**config.mk**
```make
export PLATFORM = ihp-sg13g2
export DESIGN_NAME = sraml_axi_bridge
export DESIGN_NICKNAME = d
export VERILOG_FILES = /design/src/rtl/sraml_axi_bridge.sv
export SDC_FILE = /design/constraint.sdc
export NUM_CORES = 1
export LEC_CHECK = 0
export ABC_AREA = 1
export BUFFER_PORTS_ARGS = -buffer_cell sg13g2_buf_2
export CORE_MARGIN = 25
export CORE_UTILIZATION = 42
export DETAILED_ROUTE_END_ITERATION = 8
export HOLD_SLACK_MARGIN = 0.03
export PLACE_DENSITY = 0.74
export SKIP_CTS_REPAIR_TIMING = 1
export SKIP_LAST_GASP = 1
export SLEW_MARGIN = 10
export SYNTH_ARGS = -nofsm -noshare
export SYNTH_HDL_FRONTEND = slang
export SYNTH_SLANG_ARGS = --single-unit
```
**constraint.sdc**
```tcl
create_clock -name clk -period 4.65 [get_ports clk]
set_input_delay 0.93 -clock clk [delete_from_list [all_inputs] [get_ports clk]]
set_output_delay 0.93 -clock clk [all_outputs]
set_load 0.02 [all_outputs]
```
**src/rtl/sraml_axi_bridge.sv**
```systemverilog
// SRAM-like inst/data masters to a single AXI3 master port.
// One single-beat transaction in flight; data side wins arbitration.
module sraml_axi_bridge (
  input  logic        clk,
  input  logic        rst,
  input  logic        inst_req,
  input  logic        inst_wr,
  input  logic [1:0]  inst_size,
  input  logic [31:0] inst_addr,
  input  logic [31:0] inst_wdata,
  output logic        inst_addr_ok,
  output logic        inst_data_ok,
  output logic [31:0] inst_rdata,
  input  logic        data_req,
  input  logic        data_wr,
  input  logic [1:0]  data_size,
  input  logic [31:0] data_addr,
  input  logic [31:0] data_wdata,
  output logic        data_addr_ok,
  output logic        data_data_ok,
  output logic [31:0] data_rdata,
  output logic [3:0]  arid,
  output logic [31:0] araddr,
  output logic [2:0]  arsize,
  output logic        arvalid,
  input  logic        arready,
  input  logic [3:0]  rid,
  input  logic [31:0] rdata,
  input  logic        rlast,
  input  logic        rvalid,
  output logic        rready,
  output logic [31:0] awaddr,
  output logic [2:0]  awsize,
  output logic        awvalid,
  input  logic        awready,
  output logic [31:0] wdata,
  output logic [3:0]  wstrb,
  output logic        wvalid,
  input  logic        wready,
  input  logic        bvalid,
  output logic        bready
);

  localparam logic [2:0] S_IDLE = 3'd0;
  localparam logic [2:0] S_AR   = 3'd1;
  localparam logic [2:0] S_R    = 3'd2;
  localparam logic [2:0] S_AW   = 3'd3;
  localparam logic [2:0] S_B    = 3'd4;

  logic [2:0]  state_q, state_d;
  logic        owner_q, owner_d;
  logic        wr_q, wr_d;
  logic [1:0]  size_q, size_d;
  logic [31:0] addr_q, addr_d;
  logic [31:0] wdata_q, wdata_d;
  logic        aw_done_q, aw_done_d;
  logic        w_done_q, w_done_d;
  logic [31:0] inst_rdata_q, data_rdata_q;
  logic        inst_ok_q, data_ok_q;
  logic        idle_free, accept;
  logic        aw_fin, w_fin;
  logic [3:0]  strb;
  logic        unused_ok;

  assign unused_ok = ^{inst_wr, inst_wdata, rid, rlast};

  // No accept during a data_ok cycle: next request waits one more cycle.
  assign idle_free = (state_q == S_IDLE) & ~rst
                   & ~inst_ok_q & ~data_ok_q;
  assign data_addr_ok = idle_free & data_req;
  assign inst_addr_ok = idle_free & inst_req & ~data_req;
  assign accept = data_addr_ok | inst_addr_ok;

  assign aw_fin = aw_done_q | (awvalid & awready);
  assign w_fin  = w_done_q | (wvalid & wready);

  always_comb begin
    state_d = state_q;
    unique case (state_q)
      S_IDLE:
        if (accept)
          state_d = (data_addr_ok & data_wr) ? S_AW : S_AR;
      S_AR: if (arready) state_d = S_R;
      S_R:  if (rvalid) state_d = S_IDLE;
      S_AW: if (aw_fin & w_fin) state_d = S_B;
      S_B:  if (bvalid) state_d = S_IDLE;
      default: state_d = S_IDLE;
    endcase
  end

  always_comb begin
    owner_d = owner_q;
    wr_d    = wr_q;
    size_d  = size_q;
    addr_d  = addr_q;
    wdata_d = wdata_q;
    if (data_addr_ok) begin
      owner_d = 1'b1;
      wr_d    = data_wr;
      size_d  = data_size;
      addr_d  = data_addr;
      wdata_d = data_wdata;
    end else if (inst_addr_ok) begin
      owner_d = 1'b0;
      wr_d    = 1'b0;
      size_d  = inst_size;
      addr_d  = inst_addr;
      wdata_d = 32'h0;
    end
  end

  always_comb begin
    aw_done_d = 1'b0;
    w_done_d  = 1'b0;
    if (state_q == S_AW && !(aw_fin && w_fin)) begin
      aw_done_d = aw_fin;
      w_done_d  = w_fin;
    end
  end

  always_ff @(posedge clk or posedge rst) begin
    if (rst) begin
      state_q      <= S_IDLE;
      owner_q      <= 1'b0;
      wr_q         <= 1'b0;
      size_q       <= 2'd0;
      addr_q       <= 32'h0;
      wdata_q      <= 32'h0;
      aw_done_q    <= 1'b0;
      w_done_q     <= 1'b0;
      inst_rdata_q <= 32'h0;
      data_rdata_q <= 32'h0;
      inst_ok_q    <= 1'b0;
      data_ok_q    <= 1'b0;
    end else begin
      state_q   <= state_d;
      owner_q   <= owner_d;
      wr_q      <= wr_d;
      size_q    <= size_d;
      addr_q    <= addr_d;
      wdata_q   <= wdata_d;
      aw_done_q <= aw_done_d;
      w_done_q  <= w_done_d;
      inst_ok_q <= (state_q == S_R) & rvalid & ~owner_q;
      data_ok_q <= ((state_q == S_R) & rvalid & owner_q)
                 | ((state_q == S_B) & bvalid);
      if (state_q == S_R && rvalid && !owner_q)
        inst_rdata_q <= rdata;
      if (state_q == S_R && rvalid && owner_q)
        data_rdata_q <= rdata;
    end
  end

  always_comb begin
    strb = 4'b1111;
    unique case (size_q)
      2'd0: strb = 4'b0001 << addr_q[1:0];
      2'd1: strb = addr_q[1] ? 4'b1100 : 4'b0011;
      default: strb = 4'b1111;
    endcase
  end

  assign inst_data_ok = inst_ok_q;
  assign data_data_ok = data_ok_q;
  assign inst_rdata   = inst_rdata_q;
  assign data_rdata   = data_rdata_q;

  assign arid    = {3'b000, owner_q};
  assign araddr  = addr_q;
  assign arsize  = {1'b0, size_q};
  assign arvalid = (state_q == S_AR);
  assign rready  = (state_q == S_R);

  assign awaddr  = addr_q;
  assign awsize  = {1'b0, size_q};
  assign awvalid = (state_q == S_AW) & ~aw_done_q;
  assign wdata   = wdata_q;
  assign wstrb   = (state_q == S_AW) ? strb : 4'b0000;
  assign wvalid  = (state_q == S_AW) & ~w_done_q;
  assign bready  = (state_q == S_B);

endmodule
```
==> results of run 1 <==
[through the flow]
| step | hold WS (ns) | setup slack, ns | cell area, sq um |
|---|---|---|---|
| after CTS | 0.287 | 1.99 | 15400 |
| after floorplan | 0.294 | 0.119 | 11500 |
| after global placement | 0.276 | 2.03 | 13800 |
| after detailed placement | 0.280 | 1.99 | 13800 |
| after global routing | 0.298 | 1.92 | 15400 |
| final | 0.284 | 2.03 | 15400 |
[routing by layer]
layer	track usage	share of wire	vias to the layer above	routed length, um
Metal1	-	-	2964	-
Metal2	0.196	0.49	2403	15000
Metal3	0.153	0.50	69	15200
Metal4	0.000769	0.015	0	450
Metal5	0	0	-	0
[area by class of cell]
type | instances | area [sq um] | share of cell area
multi-input cells | 378 | 3120 | 0.203
clock inverters | 10 | 54.4 | 0.00354
inverters | 82 | 492 | 0.0320
clock buffers | 49 | 1500 | 0.0979
flip-flops and latches | 138 | 6760 | 0.440
tie cells | 5 | 36.3 | 0.00236
repair buffers | 388 | 3390 | 0.221
[final timing paths]
| kind | to | cells after the start | startpoint |
|---|---|---|---|
| setup / recovery | data_addr_ok | 7 | rst |
| hold / removal | inst_rdata[20] | 2 | inst_rdata[20] |
| setup reg to reg | inst_rdata[14] | 9 | state_q[1] |
| hold reg to reg | inst_rdata[20] | 2 | inst_rdata[20] |
| max in group asynchronous | inst_rdata[4] | 6 | rst |
| min in group asynchronous | wdata[0] | 2 | rst |
[kinds of logic after synthesis]
kind of cell	count (synthesis)	share of synthesized area
simple gates	201	0.132
compound gates	177	0.141
buf+inv	161	0.135
flops	138	0.591
other cells	1	0.000634
[worst max-delay path: cells and delay by family]
kind                   cells  cell delay [ns]
buffers and inverters      4             0.39
AND/OR/NAND/NOR            3             0.37
[cells in the final DEF (no fill, tap or decap)]
| master | n |
|---|---|
| sg13g2_a21oi_1 | 4 |
| sg13g2_a21oi_2 | 1 |
| sg13g2_buf_1 | 69 |
| sg13g2_buf_16 | 16 |
| sg13g2_buf_2 | 319 |
| sg13g2_buf_8 | 33 |
| sg13g2_dfrbpq_1 | 138 |
| sg13g2_inv_1 | 88 |
| sg13g2_inv_16 | 1 |
| sg13g2_inv_2 | 2 |
| sg13g2_inv_8 | 1 |
| sg13g2_nand2_1 | 142 |
| sg13g2_nand2_2 | 4 |
| sg13g2_nand2b_1 | 3 |
| sg13g2_nand3_1 | 8 |
| sg13g2_nor2_1 | 39 |
| sg13g2_nor2_2 | 2 |
| sg13g2_nor2b_1 | 2 |
| sg13g2_nor3_2 | 1 |
| sg13g2_o21ai_1 | 172 |
| sg13g2_tielo | 5 |
[synth_stat cells]
cell	n
sg13g2_inv_8	1
sg13g2_inv_1	78
sg13g2_tielo	1
sg13g2_nor2_1	39
sg13g2_a21oi_1	4
sg13g2_buf_2	5
sg13g2_nand2_1	142
sg13g2_nand3_1	8
sg13g2_nand2_2	4
sg13g2_inv_2	2
sg13g2_inv_16	1
sg13g2_nand2b_1	3
sg13g2_a21oi_2	1
sg13g2_nor2b_1	2
sg13g2_o21ai_1	172
sg13g2_nor2_2	2
sg13g2_buf_16	4
sg13g2_dfrbpq_1	138
sg13g2_buf_4	15
sg13g2_buf_8	13
sg13g2_buf_1	42
sg13g2_nor3_2	1
[power breakdown]
group	total, uW	internal (uW)	switching (uW)
Clock	1450	1020	422
Combinational	1580	578	998
Sequential	2570	2350	215
Total	5590	3950	1640
[state kept, by name, summed over array words and instances, names as in the netlist]
name          cells
araddr           32
aw_done_q         1
data_data_ok      1
data_rdata       32
inst_data_ok      1
inst_rdata       32
owner_q           1
size_q            2
state_q           3
w_done_q          1
wdata            32
==> results.toml, run 1 <==
[floorplan]
starting_utilization_of_the_core_area = 0.429
floorplan.io_pins = 363
n_tap_cell = 0
floorplan.die_area_sq_um = 46200
floorplan.rows = 43
die-height_um = 215
die_width_um = 215
floorplan.core_area_sq_um = 26700

[setup_path]
crit_type = "input port to output port"
crit_path_cell_trace = "buf_2 -> inv_1 -> nand2_1 -> nor2_2 -> nand2_2 -> inv_8 -> buf_2"
critical-path-slowest-cell = "sg13g2_nand2_2"
start_kind = "input port"
data_arrival_critical_path_ns = 1.69
critical_path.endpoint_type = "output port"
timing.critical_path.slowest_cell_delay_ns = 0.16
critPathMaxFanout = 7
reg2reg_setup_slack_ns = 2.88
cpMostUsedCell = "sg13g2_buf_2"
required_ns = 3.72

[place]
io_buffer_count = 319
place_inst = 991
place_hpwl_um = 25300
globalplace.congestion = 0.618

[routing]
totalWireLength_um = 30600
route.detailed.vias_per_inst = 5.18
postRouteAntennaNets = 0
dr.first_iter.drc_count = 269
wl_per_cell_um = 29.1
detailed_router_iteration_count_before_antenna_repair = 4
routed-via-count = 5436
detail_route.drc_violations = 0

[timing]
report.final.setup_viol = 0
fin_tns_setup_ns = 0
final.period_utilization = 0.564
max_fanout_violation_count = 1
clock-skew-final_ns = 0.00686
maxClockFrequency_mhz = 381
finalCriticalPeriod_ns = 2.62
slew_headroom = 0.865
report.final.hold_viol_count = 0
rsz_0062_raised_after_global_routing = "no"
slew_viol_final = 0
timing_worst_slew_pin_value_ns = 0.339

[run_status]
violated_checks = "max-fanout violations"
run_status = "complete, but fails checks"

[cells_and_area]
finalCoreUtilization = 0.576
area_growth_syn_to_layout_pct = 34.3
fillCellCount = 1432
antenna_cells_inserted = 0
drive_above_1_share = 0.362
post_layout_nonfiller_instances = 1050
num-nets-final = 1222

[pwr]
leakagePower_uw = 0.826
totalPowerFinal_uw = 5590
power_density_nw_per_um2 = 364
irDropWorstVdd_uv = 4460

[logic_synthesis]
yosysTopAreaCellShare = 0.591
synthesis.area_sq_um = 11400
ys_top_cells_by_area = "sg13g2_dfrbpq_1, sg13g2_o21ai_1, sg13g2_nand2_1"
synth_seq_area_share = 0.591
synthesis.yosys.warnings = 1
yosysTopAreaCell = "sg13g2_dfrbpq_1"
synth.distinct_cells = 22
synth_seq_cells = 138
syn_area_per_cell_sq_um = 16.9
post_synthesis_cell_count = 678

[cts]
max-clock-path-buffers = 3
clock_tree_from_tritoncts = "done"
clockRootBuffer = "sg13g2_buf_8"
tritoncts.num_buffers = 49
clock_sinks = 138
clk_pin_slew_ns = 0.02
deepest_level_of_the_cts_h_tree = 5
worst_skew_pair.late_latency_ns = 0.37

[hold_path]
min_path_type = "flop to flop"

[grt]
grt-ovfl-total = 0
initial_antenna_violation_count = 0
pin_count_of_the_biggest_net_entering_global_routing = 17
grt_use_total = 0.0863
grt_pass1_vias = 5826
grt_pass1_wl_um = 43600

[job]
max-cap-violations = 0
Note: power is estimated with default switching activity, not from simulation.
==> run 2, diff against run 1 <==
- clock period: 4.65 -> 2.1 ns (I/O delays scaled with it)
==> run 2 against run 1 <==
  * The run still ends with max-fanout violations unresolved
  * Clock power up 120%
  * Register-to-register slack got worse by 2.3 ns
  * Combinational power rose by 120%
  * Cell count grew 0.67%
  * Non-clock buffer count increased by 7
  * Global-route usage increased by 0.12 points
  * Count of clock-buffer cells in the layout unchanged
  * Via count is 1.3% higher
  * Worst setup slack worse by 1.5 ns
  * Die area did not move
  * Wire length rose by 0.89%
  * Sequential cell count is the same
==> results.toml, run 2 (same netlist as run 1, synthesis figures left out) <==
[pwr]
totalPowerFinal_uw = 12400
irDropWorstVdd_uv = 5430
power_density_nw_per_um2 = 805
leakagePower_uw = 0.831

[cts]
max-clock-path-buffers = 3
clockRootBuffer = "sg13g2_buf_8"
deepest_level_of_the_cts_h_tree = 5
clk_pin_slew_ns = 0.03
clock_tree_from_tritoncts = "done"
clock_sinks = 138
worst_skew_pair.late_latency_ns = 0.37
tritoncts.num_buffers = 49

[grt]
initial_antenna_violation_count = 0
globalRoute.busiestLayer = "Metal2"
gr-usage-metal3 = 0.157
grt_pass1_wl_um = 43900
grt_pass1_vias = 5870
grt.metal4_usage = 0
grt_use_total = 0.0875
pin_count_of_the_biggest_net_entering_global_routing = 17
grtUsagemetal2 = 0.197
grt-ovfl-total = 0

[timing]
timing_worst_slew_pin_value_ns = 0.520
rsz_0062_raised_after_global_routing = "no"
fin_ws_ns = 0.500
fin_tns_setup_ns = 0
slew_headroom = 0.792
clock-skew-final_ns = 0.00497
final.period_utilization = 0.762
report.final.hold_viol_count = 0
finalCriticalPeriod_ns = 1.60
max_fanout_violation_count = 1
report.final.setup_viol = 0
maxClockFrequency_mhz = 625
slew_viol_final = 0

[floorplan]
floorplan.io_pins = 363
floorplan.rows = 43
die_width_um = 215
die-height_um = 215
floorplan.die_area_sq_um = 46200
n_tap_cell = 0
floorplan.core_area_sq_um = 26700
starting_utilization_of_the_core_area = 0.429

[cells_and_area]
layout.cells.most_common_list = "sg13g2_buf_2, sg13g2_o21ai_1, sg13g2_nand2_1"
layout.cells.most_common = "sg13g2_buf_2"
drive_above_1_share = 0.367
post_layout_nonfiller_instances = 1057
antenna_cells_inserted = 0
num-nets-final = 1229
stdcell_area_sq_um = 15400
area_growth_syn_to_layout_pct = 35.1

[routing]
drt-metal2-wl_um = 15000
postRouteAntennaNets = 0
dr_wl_metal3_um = 15500
totalWireLength_um = 30900
route.metal4.wl_um = 372
route.detailed.vias_per_inst = 5.21
detailed_router_iteration_count_before_antenna_repair = 4
dr.first_iter.drc_count = 305
wl_per_cell_um = 29.2
detail_route.drc_violations = 0
routed-via-count = 5507

[place]
post_dp_cell_area_sq_um = 13900
io_buffer_count = 319
placement.setup.worst_slack_ns = 0.377
place_hpwl_um = 25400
place_inst = 998
globalplace.congestion = 0.615

[run_status]
run_status = "complete, but fails checks"
violated_checks = "max-fanout violations"

[setup_path]
crit_type = "flop to output port"
critPathMaxFanout = 6
data_arrival_critical_path_ns = 1.18
critical_path.endpoint_type = "output port"
start_kind = "flop"
required_ns = 1.68

[hold_path]
min_path_type = "input port to flop"

[job]
max-cap-violations = 0
-- run 2: changes by cell type in the layout (fill, tap and decap cells not counted), sizes merged --
cell  change
buf       +7
-- run 2: worst paths after layout --
check | startpoint | cells after the start | slack, ns | end
setup / recovery | state_q[0] | 6 | 0.50 | data_addr_ok
min in group asynchronous | rst | 2 | 0.28 | inst_rdata[11]
setup reg to reg | state_q[0] | 10 | 0.63 | araddr[27]
hold reg to reg | inst_rdata[17] | 2 | 0.28 | inst_rdata[17]
max in group asynchronous | rst | 6 | 0.93 | araddr[14]
hold / removal | data_wdata[24] | 3 | 0.22 | wdata[24]
-- run 2: per-stage QoR --
stage / utilization / hold slack [ns]
4_1_cts: 0.579 / 0.199
3_3_place_gp: 0.521 / 0.277
2_1_floorplan: - / 0.294
6_report: 0.579 / 0.224
3_5_place_dp: 0.521 / 0.280
5_1_grt: 0.579 / 0.199
-- run 2: where the power goes --
group | switching [uW] | internal, uW
clock | 953 | 2270
sequential | 476 | 5210
combinational | 2220 | 1310
total | 3650 | 8780
-- run 2: critical path: stages, from the launching register on --
cell	delay [ns]
sg13g2_dfrbpq_1	0.22
sg13g2_nor2_2	0.10
sg13g2_nand2_2	0.07
sg13g2_nor2_2	0.09
sg13g2_nand2_2	0.17
sg13g2_inv_8	0.05
sg13g2_buf_2	0.10
-- run 2: layout make-up --
| class | count | area [sq um] |
|---|---|---|
| Clock buffer | 49 | 1500 |
| Clock inverter | 10 | 54.4 |
| Fill cell | 1396 | 11200 |
| Inverter | 82 | 497 |
| Multi-Input combinational cell | 378 | 3120 |
| Sequential cell | 138 | 6760 |
| Tie cell | 5 | 36.3 |
| Timing Repair Buffer | 395 | 3470 |
-- run 2: layer usage --
layer,up-vias,part of all wire
Metal5,-,0
Metal1,2978,-
Metal2,2465,0.48
Metal3,64,0.50
Metal4,0,0.012
==> run 3, diff against run 2 <==
- CORE_UTILIZATION: 42 -> 47
- PLACE_DENSITY: 0.74 -> 0.78
- clock period: 2.1 -> 1.5 ns (I/O delays scaled with it)
==> run 3 against run 2 <==
  * The flow still finishes with violations (max-fanout violations)
  * Critical path depth is the same
  * Cell count grew 1.4%
  * Total power rose by 40%
  * Via count increased by 2.8%
  * Wire length up 1.3%
  * Hold slack worse by 0.11 ns
  * Register-to-register slack worse by 0.49 ns
  * Sequential cell count did not move
  * Worst setup slack got worse by 0.44 ns
  * Utilization rose by 8.6 points
==> results.toml, run 3 (same netlist as run 1, synthesis figures left out) <==
[grt]
grt_pass1_vias = 5810
grt_pass1_wl_um = 44100
initial_antenna_violation_count = 0
grt-ovfl-total = 0
grt_use_total = 0.0947
pin_count_of_the_biggest_net_entering_global_routing = 17

[timing]
clock-skew-final_ns = 0.00423
finalCriticalPeriod_ns = 1.44
max_fanout_violation_count = 1
slew_viol_final = 0
fin_ws_ns = 0.0623
report.final.setup_viol = 0
timing_worst_slew_pin_value_ns = 0.225
maxClockFrequency_mhz = 696
report.final.hold_viol_count = 0
final.period_utilization = 0.958
slew_headroom = 0.910

[routing]
detail_route.drc_violations = 0
route.detailed.vias_per_inst = 5.28
totalWireLength_um = 31300
detailed_router_iteration_count_before_antenna_repair = 4
route.metal4.wl_um = 489
dr_wl_metal3_um = 15100
drt-metal2-wl_um = 15700
routed-via-count = 5662
wl_per_cell_um = 29.2
postRouteAntennaNets = 0
dr.first_iter.drc_count = 297

[setup_path]
timing.critical_path.slowest_cell_delay_ns = 0.20
reg2reg_from = "state_q[1]"
start_kind = "flop"
crit_path_cell_trace = "nor2_2 -> nand2_2 -> nor2_2 -> nand2_2 -> inv_8 -> buf_2"
critPathMaxFanout = 8
critical_path.endpoint_type = "output port"
data_arrival_critical_path_ns = 1.14
critPathTopFamily = "simple AND/OR/NAND/NOR gates"
reg2reg_setup_slack_ns = 0.14
critical-path-slowest-cell = "sg13g2_dfrbpq_1"
r2r-end = "araddr[16]"
crit_type = "flop to output port"
ff2ff_path_depth = 11
critical_path.n_buffers_inverters = 2
required_ns = 1.20

[run_status]
violated_checks = "max-fanout violations"
run_status = "complete, but fails checks"

[place]
placement.setup.worst_slack_ns = -0.142
globalplace.congestion = 0.621
place_inst = 1008
place_hpwl_um = 25400
io_buffer_count = 319

[pwr]
leakagePower_uw = 0.622
power_density_nw_per_um2 = 1120
irDropWorstVdd_uv = 9900

[floorplan]
floorplan.io_pins = 363
floorplan.core_area_sq_um = 23500
die-height_um = 206
n_tap_cell = 0
starting_utilization_of_the_core_area = 0.486
floorplan.die_area_sq_um = 42400
die_width_um = 206
floorplan.rows = 40

[cells_and_area]
area_growth_syn_to_layout_pct = 36.6
layout.cells.most_common = "sg13g2_buf_2"
num-nets-final = 1244
layout.cells.most_common_list = "sg13g2_buf_2, sg13g2_o21ai_1, sg13g2_nand2_1"
finalCoreUtilization = 0.665
post_layout_nonfiller_instances = 1072
antenna_cells_inserted = 0
drive_above_1_share = 0.375

[cts]
max-clock-path-buffers = 3
clk_pin_slew_ns = 0.02
deepest_level_of_the_cts_h_tree = 5
tritoncts.num_buffers = 49
clockRootBuffer = "sg13g2_buf_8"
clock_sinks = 138
clock_tree_from_tritoncts = "done"
worst_skew_pair.late_latency_ns = 0.36

[hold_path]
min_path_type = "input port to flop"
min_delay_worst_endpoint = "wdata[22]"
hold_path_startpoint = "data_wdata[22]"
hold_path_depth = 3

[job]
max-cap-violations = 0
==> run 3: layout make-up <==
cell class,count,area [sq um]
inverter,82,504
timing repair buffer,410,3640
clock buffer,49,1500
tie,5,36.3
multi-input combinational,378,3130
fill,1144,7880
clock inverter,10,54.4
sequential,138,6760
==> run 3: report_power, final <==
group / internal (uW) / switching, uW
registers: 7300 / 674
clock network: 3170 / 1290
logic: 1880 / 3140
total: 12400 / 5110
==> run 3: metal layers <==
metal,GRT usage,part of all wire,vias up
Metal1,-,-,3004
Metal2,0.219,0.50,2559
Metal3,0.165,0.48,99
Metal4,0,0.016,0
Metal5,0,0,-
==> run 3: worst max path at each step <==
| stage | slack, ns | from | depth (start not counted) | to |
|---|---|---|---|---|
| 3_3_place_gp | 0.15 | rst | 10 | araddr[28] |
| 5_1_grt | -0.01 | state_q[1] | 6 | data_addr_ok |
| 2_1_floorplan | 0.17 | rst | 7 | data_addr_ok |
| 6_report | 0.06 | state_q[1] | 6 | data_addr_ok |
| 4_1_cts | -0.02 | state_q[0] | 11 | araddr[27] |
| 3_5_place_dp | -0.14 | rst | 12 | araddr[23] |
==> run 3: tightest hold or removal path, delay by kind of cell <==
family                 cells  cell delay [ns]
buffers and inverters      2             0.09
AO/OA/AOI/OAI              1             0.05
==> run 3: through the flow <==
step	TNS [ns]	hold WS, ns	total power [uW]	instance area, sq um
2_1_floorplan	0	0.294	10900	11500
3_3_place_gp	0	0.277	12900	14000
3_5_place_dp	-1.98	0.282	13000	14000
4_1_cts	-0.102	0.0940	17500	15600
5_1_grt	-0.0173	0.0855	18300	15600
6_report	0	0.111	17500	15600
